<file path="src/rtl/rc4_pkg.sv">
// Shared types and constants for the RC4 key-search pipeline.
package rc4_pkg;

    localparam int MSG_LEN = 32;

    localparam logic [7:0] CHAR_SPACE = 8'h20;
    localparam logic [7:0] CHAR_A     = 8'h61;
    localparam logic [7:0] CHAR_Z     = 8'h7A;

    // Bit 3 = RAM ownership (mem_handler), bit 2 = finish; low bits just keep codes unique.
    typedef enum logic [3:0] {
        ST_IDLE     = 4'b0000,
        ST_SET_ADDR = 4'b1000,
        ST_WAIT_RD  = 4'b1001,
        ST_CHECK    = 4'b1010,
        ST_DONE     = 4'b0100
    } chk_state_e;

    localparam int ST_BIT_MEM_HANDLER = 3;
    localparam int ST_BIT_FINISH      = 2;

endpackage

</file>
<file path="src/rtl/msg_char_legal.sv">
// Legibility test for one plaintext byte: lowercase 'a'..'z' or space.
module msg_char_legal
    import rc4_pkg::*;
(
    input  logic [7:0] char_i,
    output logic       legal_o
);

    assign legal_o = (char_i == CHAR_SPACE) || ((char_i >= CHAR_A) && (char_i <= CHAR_Z));

endmodule

</file>
<file path="config.mk">
export PLATFORM = ihp-sg13g2
export DESIGN_NAME = msg_char_legal
export DESIGN_NICKNAME = d
export VERILOG_FILES = /design/src/rtl/rc4_pkg.sv /design/src/rtl/msg_char_legal.sv
export SDC_FILE = /design/constraint.sdc
export NUM_CORES = 1
export LEC_CHECK = 0
export ABC_CLOCK_PERIOD_IN_PS = 800
export CORE_AREA = 25 25 88 91
export DETAILED_ROUTE_END_ITERATION = 16
export DIE_AREA = 0 0 113 116
export DONT_BUFFER_PORTS = 1
export PLACE_DENSITY_LB_ADDON = 0.05
export SETUP_SLACK_MARGIN = 0.3
export SYNTH_ARGS = -nofsm -noshare
export SYNTH_HDL_FRONTEND = slang
export SYNTH_SLANG_ARGS = --single-unit
export TNS_END_PERCENT = 50
</file>
<file path="constraint.sdc">
create_clock -name vclk -period 0.8
set_input_delay 0.12 -clock vclk [all_inputs]
set_output_delay 0.12 -clock vclk [all_outputs]
set_load 0.02 [all_outputs]
</file>
==> results.cfg, run 1 <==
[detailed_routing]
metal2_length_um = 58
wl_per_cell_um = 49.80
vias = 74
ant_nets = 0
drtIter0Drc = 1
drc = 0
detail_route.vias_per_cell = 7.400
dr.pass1.iters = 2
wirelength_um = 498
dr_wl_metal3_um = 440
metal4WireLength_um = 0

[worst_hold_path]
whs_path_depth = 3
hold_end = legal_o
hold_path.class = primary input to output port
min-delay-start = char_i[5]

[global_routing]
gr-total-overflow = 0
grt_first_pass_wirelength_um = 792
grt_max_degree = 4
grt_pass1_vias = 98
antenna_found_initial = 0
grt_use_total_pct = 0.5714

[power_and_ir_drop]
ir_drop_v = 0.00007872
p_switching_uw = 6.397
seqPwrFrac_pct = 0
power_top_consumer = combinational logic
internal_power_uw = 5.525
sequentialPower_uw = 0
powerDensity_nw_per_um2 = 103.1
pg_comb_uw = 11.9
netSwitchingFraction_pct = 52.59
p_comb_share_pct = 98.0
p_leak_uw = 0.2414

[logic_synthesis]
synth_area_um2 = 97.98
synthDistinctLibCells = 9
syn_area_per_cell_um2 = 10.89
synth_nets = 17
yosysSeqAreaShare_pct = 0
yosys_warnings = 1
synth_cells = 9

[timing]
hold_violations = 0
report.final.setup_viol = 0
fin_ws_ns = 0.09218
slew_violations = 0
tightest_slew_ns = 0.1339
finalSetupTns_ns = 0
rsz0062_at_grt = true
slew_headroom_pct = 94.66
drv_fanout = 0
fmax_mhz = 1413
period_share_pct = 88.48
min_period_ns = 0.7078

[die]
dieHeight_um = 116
die_x_um = 113
rows = 17
core_um2 = 4010
dieArea_um2 = 13110
num_tap_cells = 0
ios = 9
initial_core_util_pct = 2.443

[place]
portBuffers = 0
place_congestion = 0.4853
place_ws_ns = 0.06072
placed_area_um2 = 116.1

[layout]
clock_buffers = 0
multi_input_area_um2 = 103.4
regArea_um2 = 0
drive_gt1_share_pct = 30.00
fillerInstances = 321
antennaDiodeCount = 0
fin_nets = 20
design_area_um2 = 117.9
nFlopsAndLatches = 0
area_delta_synth_final_pct = 20.37

[cts]
hold_buffers = 0
cts_setup_buffers = 0

[run_status]
status = completed

[worst_setup_path]
cp_data_arrival_time_ns = 0.59
cp-start-kind = primary input
critPathCaptureType = output port
critPathMaxFanout = 2
crit_type = primary input to output port
cp.required_ns = 0.68

[run]
max-cap-violations = 0
-- worst max-delay path, stage by stage --
cell    delay, ns
nor4_2       0.15
and3_1       0.16
nor4_2       0.05
buf_2        0.10
-- placed cells by master, fill, tap and decap left out --
master,instances
a21oi_1,1
and3_1,1
buf_2,1
inv_1,1
nand2_1,1
nand3b_1,1
nand4_1,1
nor2_1,1
nor4_2,2
-- layout make-up --
type / count / share of cell area [%]
Inverter: 1 / 4.615
Multi-Input combinational cell: 8 / 87.69
Timing Repair Buffer: 1 / 7.692
-- power groups by stage --
stage                     combinational (µW)  sequential (µW)  clock (µW)
after detailed placement                11.7                0           0
after CTS                               12.1                0           0
after global placement                  11.2                0           0
after global routing                    14.0                0           0
after floorplan                         9.01                0           0
-- stage by stage --
step	hold WS (ns)	cells	power, µW	utilization (%)
after detailed placement	0.4560	10	11.69	2.896
after CTS	0.4375	10	12.14	2.941
after floorplan	0.3381	9	9.011	-
final	0.4293	10	12.16	2.941
after global placement	0.4517	10	11.24	2.896
after global routing	0.4582	10	14.00	2.941
-- worst max path at each step --
stage	start	cells after the start	slack, ns	end
final	char_i[0]	4	0.09	legal_o
after global routing	char_i[0]	4	0.02	legal_o
after CTS	char_i[0]	4	0.08	legal_o
after detailed placement	char_i[0]	4	0.06	legal_o
after global placement	char_i[0]	4	0.08	legal_o
after floorplan	char_i[0]	3	0.18	legal_o
-- cell families after synthesis --
| group | count (synthesis) | synth area share (%) |
|---|---|---|
| AOI/OAI and AO/OA | 1 | 9.259 |
| and+or+nand+nor | 7 | 85.19 |
| buffers and inverters | 1 | 5.556 |
-- cell usage after synthesis, drive strengths merged --
master / number / area (µm²)
a21oi: 1 / 9.072
and3: 1 / 12.70
inv: 1 / 5.443
nand2: 1 / 7.258
nand3b: 1 / 12.70
nand4: 1 / 10.89
nor2: 1 / 7.258
nor4: 2 / 32.66
-- per-layer routing --
metal	vias to the layer above	GRT usage (%)	part of all wire [%]
Metal1	37	-	-
Metal2	37	0.4571	12
Metal3	0	1.680	88
Metal4	0	0	0
Metal5	-	0	0
-- timing repair --
action | 4_1_cts | 5_1_grt
resized for setup | 1 | 0
pin swaps | 0 | 0
setup endpoints to repair | 1 | 1
Note: power is estimated with default switching activity, not from simulation.
==> run 2: changes to the inputs <==
--- a/config.mk
+++ b/config.mk
@@ -6,6 +6,8 @@
 export NUM_CORES = 1
 export LEC_CHECK = 0
 export ABC_CLOCK_PERIOD_IN_PS = 800
+export CELL_PAD_IN_SITES_DETAIL_PLACEMENT = 1
+export CELL_PAD_IN_SITES_GLOBAL_PLACEMENT = 2
 export CORE_AREA = 25 25 88 91
 export DETAILED_ROUTE_END_ITERATION = 16
 export DIE_AREA = 0 0 113 116
==> run 2 against run 1 <==
Effect of this change:
- die area is the same
- sequential cell count unchanged
- setup slack improved by 0.0041 ns
- largest power group unchanged
- largest cell class unchanged
- critical path depth did not move
- final cell count did not move
- highest routed layer unchanged
- worst hold slack got worse by 0.0013 ns
- non-clock buffer count is the same
- routed wire length rose by 2.8%
- maximum frequency increased by 0.58%
==> results.cfg, run 2 (synthesized netlist as in run 1, its figures left out) <==
[run_status]
status = completed

[worst_setup_path]
cp.required_ns = 0.68
cp_data_arrival_time_ns = 0.58
cp-start-kind = primary input
cp_top_family = simple AND/OR/NAND/NOR gates
cp.depth = 4
slowest_delay_ns = 0.16
cp_num_buf_inv = 1
slowest_stage = nor4_2
critPathCaptureType = output port
path_common_cell = nor4_2
path_cells = nor4_2, and3_1, nor4_2, buf_2
crit_type = primary input to output port
critPathMaxFanout = 2

[place]
portBuffers = 0
place_congestion = 0.5390
hpwl_um = 498.7

[global_routing]
grt_max_degree = 4
grt_first_pass_wirelength_um = 705
gr-total-overflow = 0
antenna_found_initial = 0
grt_use_total_pct = 0.5401
grt_pass1_vias = 82

[power_and_ir_drop]
p_switching_uw = 6.216
p_comb_share_pct = 98.0
ir_drop_v = 0.00006563
powerDensity_nw_per_um2 = 101.5
internal_power_uw = 5.513
pg_comb_uw = 11.7
netSwitchingFraction_pct = 51.93
p_leak_uw = 0.2410
seqPwrFrac_pct = 0
sequentialPower_uw = 0
power_top_consumer = combinational logic

[detailed_routing]
drtIter0Drc = 2
detail_route.vias_per_cell = 7.100
dr.pass1.iters = 2
metal2_length_um = 78
top_layer_used = Metal3
drc = 0
ant_nets = 0
wirelength_um = 512
metal4WireLength_um = 0
dr_wl_metal3_um = 433
wl_per_cell_um = 51.20
vias = 71

[timing]
report.final.setup_viol = 0
drv_fanout = 0
min_period_ns = 0.7037
period_share_pct = 87.97
slew_violations = 0
fmax_mhz = 1421
finalSetupTns_ns = 0
tightest_slew_ns = 0.1402
slew_headroom_pct = 94.41
rsz0062_at_grt = true
hold_violations = 0
hold_ws_ns = 0.4280

[worst_hold_path]
hold_path.class = primary input to output port
whs_path_depth = 3

[die]
ios = 9
rows = 17
core_um2 = 4010
num_tap_cells = 0
die_x_um = 113
dieHeight_um = 116
dieArea_um2 = 13110
initial_core_util_pct = 2.443

[layout]
antennaDiodeCount = 0
drive_gt1_share_pct = 30.00
final_common_cell = nor4_2
nFlopsAndLatches = 0
clock_buffers = 0
fillerInstances = 322
regArea_um2 = 0
area_delta_synth_final_pct = 20.37
fin_nets = 20

[run]
max-cap-violations = 0

[cts]
cts_setup_buffers = 0
run 2: cell counts in the layout (fill, tap and decap cells not counted):
No cell type changed its count.
run 2: through the flow:
stage / std cells / total power [µW] / util [%] / instance area, µm² / setup slack (ns)
floorplan: 9 / 9.011 / - / 108.9 / 0.1824
global placement: 10 / 11.76 / 2.896 / 116.1 / 0.06413
detailed placement: 10 / 12.10 / 2.896 / 116.1 / 0.05214
CTS: 10 / 12.53 / 2.941 / 117.9 / 0.07004
global route: 10 / 14.18 / 2.941 / 117.9 / 0.01423
finish: 10 / 11.97 / 2.941 / 117.9 / 0.09627
run 2: path summary, 6_finish.rpt:
kind  startpoint       to  slack (ns)
min    char_i[5]  legal_o        0.43
max    char_i[0]  legal_o         0.1
run 2: final cells by class:
cell class / instances / area [µm²] / share of cell area [%]
timing repair buffer: 1 / 9.072 / 7.692
inverter: 1 / 5.443 / 4.615
multi-input combinational: 8 / 103.4 / 87.69
run 2: repair_timing:
item | in CTS | in global routing
pin swaps | 1 | 0
gates resized for setup | 1 | 0
endpoints found under the setup margin | 1 | 1
hold buffers | 0 | 0
run 2: power by group through the flow:
stage,logic [µW],registers (µW),clock network [µW]
detailed placement,12.1,0,0
CTS,12.5,0,0
floorplan,9.01,0,0
global placement,11.8,0,0
global route,14.2,0,0
run 2: layer usage:
metal | GRT usage [%] | up-vias
Metal5 | 0 | -
Metal4 | 0 | 0
Metal3 | 1.568 | 0
Metal2 | 0.4571 | 34
Metal1 | - | 37
==> run 3: changes to the inputs <==
--- a/config.mk
+++ b/config.mk
@@ -5,7 +5,7 @@
 export SDC_FILE = /design/constraint.sdc
 export NUM_CORES = 1
 export LEC_CHECK = 0
-export ABC_CLOCK_PERIOD_IN_PS = 800
+export ABC_CLOCK_PERIOD_IN_PS = 900
 export CELL_PAD_IN_SITES_DETAIL_PLACEMENT = 1
 export CELL_PAD_IN_SITES_GLOBAL_PLACEMENT = 2
 export CORE_AREA = 25 25 88 91
==> constraint.sdc (replaced) <==
create_clock -name vclk -period 0.9
set_input_delay 0.135 -clock vclk [all_inputs]
set_output_delay 0.135 -clock vclk [all_outputs]
set_load 0.02 [all_outputs]
==> run 3 against run 2 <==
Effect of this change:
- setup slack gained 0.084 ns
- final cell count shrank 10%
- worst hold slack lost 0.026 ns
- routed wire length shrank 1.8%
- via count grew 2.8%
- sequential share of layout area is the same
- count of clock-buffer cells in the layout is the same
- global-route usage is essentially flat
- total power shrank 15%
- non-clock buffer count shrank 1
- first-iteration DRC count shrank 100%
- largest cell class unchanged
==> results.cfg, run 3 (synthesized netlist as in run 1, its figures left out) <==
[timing]
report.final.setup_viol = 0
hold_violations = 0
fmax_mhz = 1389
finalSetupTns_ns = 0
slew_headroom_pct = 89.95
rsz0062_at_grt = true
period_share_pct = 79.97
drv_fanout = 0
min_period_ns = 0.7197
slew_violations = 0
tightest_slew_ns = 0.2520

[run_status]
status = completed

[die]
ios = 9
initial_core_util_pct = 2.443
dieHeight_um = 116
die_x_um = 113
core_um2 = 4010
num_tap_cells = 0
dieArea_um2 = 13110
rows = 17

[detailed_routing]
drtIter0Drc = 0
vias = 73
detail_route.vias_per_cell = 8.111
drc = 0
wirelength_um = 503
wl_per_cell_um = 55.89
ant_nets = 0
dr.pass1.iters = 1

[layout]
antennaDiodeCount = 0
regArea_um2 = 0
final_common_cell = nor4_2
area_delta_synth_final_pct = 11.11
nFlopsAndLatches = 0
drive_gt1_share_pct = 22.22
design_area_um2 = 108.9
fillerInstances = 322
clock_buffers = 0
fin_nets = 19

[power_and_ir_drop]
seqPwrFrac_pct = 0
powerDensity_nw_per_um2 = 93.29
p_comb_share_pct = 97.6
power_top_consumer = combinational logic
p_leak_uw = 0.2412
internal_power_uw = 4.116
p_switching_uw = 5.799
ir_drop_v = 0.0001152
netSwitchingFraction_pct = 57.10
pg_comb_uw = 9.92
sequentialPower_uw = 0

[global_routing]
grt_max_degree = 4
grt_first_pass_wirelength_um = 655
grt_use_total_pct = 0.5088
antenna_found_initial = 0
grt_pass1_vias = 80
gr-total-overflow = 0

[cts]
cts_resized = 0
cts_setup_buffers = 0
hold_buffers = 0

[worst_setup_path]
crit_type = primary input to output port
cp-start-kind = primary input
critPathMaxFanout = 2
cp.required_ns = 0.76
critPathLaunch = char_i[0]
critPathCaptureType = output port
cp_data_arrival_time_ns = 0.58

[worst_hold_path]
hold_end = legal_o
min-delay-start = char_i[5]
whs_path_depth = 2
hold_path.class = primary input to output port

[run]
max-cap-violations = 0

[place]
placed_area_um2 = 108.9
place_congestion = 0.5388
portBuffers = 0
## run 3: worst max-delay path by stage
stage,end,cells past startpoint,slack (ns)
6_report,legal_o,3,0.18
5_1_grt,legal_o,3,0.09
4_1_cts,legal_o,3,0.13
3_5_place_dp,legal_o,3,0.14
3_3_place_gp,legal_o,3,0.15
2_1_floorplan,legal_o,3,0.25
## run 3: power groups by stage
| stage | sequential [µW] | clock [µW] | combinational [µW] |
|---|---|---|---|
| detailed placement | 0 | 0 | 10.2 |
| CTS | 0 | 0 | 10.2 |
| global placement | 0 | 0 | 10.6 |
| floorplan | 0 | 0 | 8.01 |
| global route | 0 | 0 | 11.8 |
## run 3: critical path, stage by stage
cell and delay (ns):
nor4_2 0.17, nor2_1 0.07, nor4_2 0.21
## run 3: layout make-up
| class | count | area [µm²] | share of cell area [%] |
|---|---|---|---|
| Inverter | 1 | 5.443 | 5.000 |
| Multi-Input combinational cell | 8 | 103.4 | 95.00 |
## run 3: layer usage
metal   wire (µm)  part of all wire (%)  up-vias  GRT usage [%]
Metal1          -                     -       35              -
Metal2         49                   9.7       38         0.2110
Metal3        453                    90        0          1.652
Metal4          0                     0        0              0
Metal5          0                     0        -              0
## run 3: metrics by stage
step	instances	utilization (%)	total power [µW]	setup slack [ns]	hold slack, ns
finish	9	2.715	10.16	0.1803	0.4017
global route	9	2.715	11.79	0.09196	0.4180
CTS	9	2.715	10.23	0.1340	0.4088
detailed placement	9	2.715	10.16	0.1357	0.4088
global placement	9	2.715	10.57	0.1533	0.4096
floorplan	9	-	8.010	0.2524	0.3681
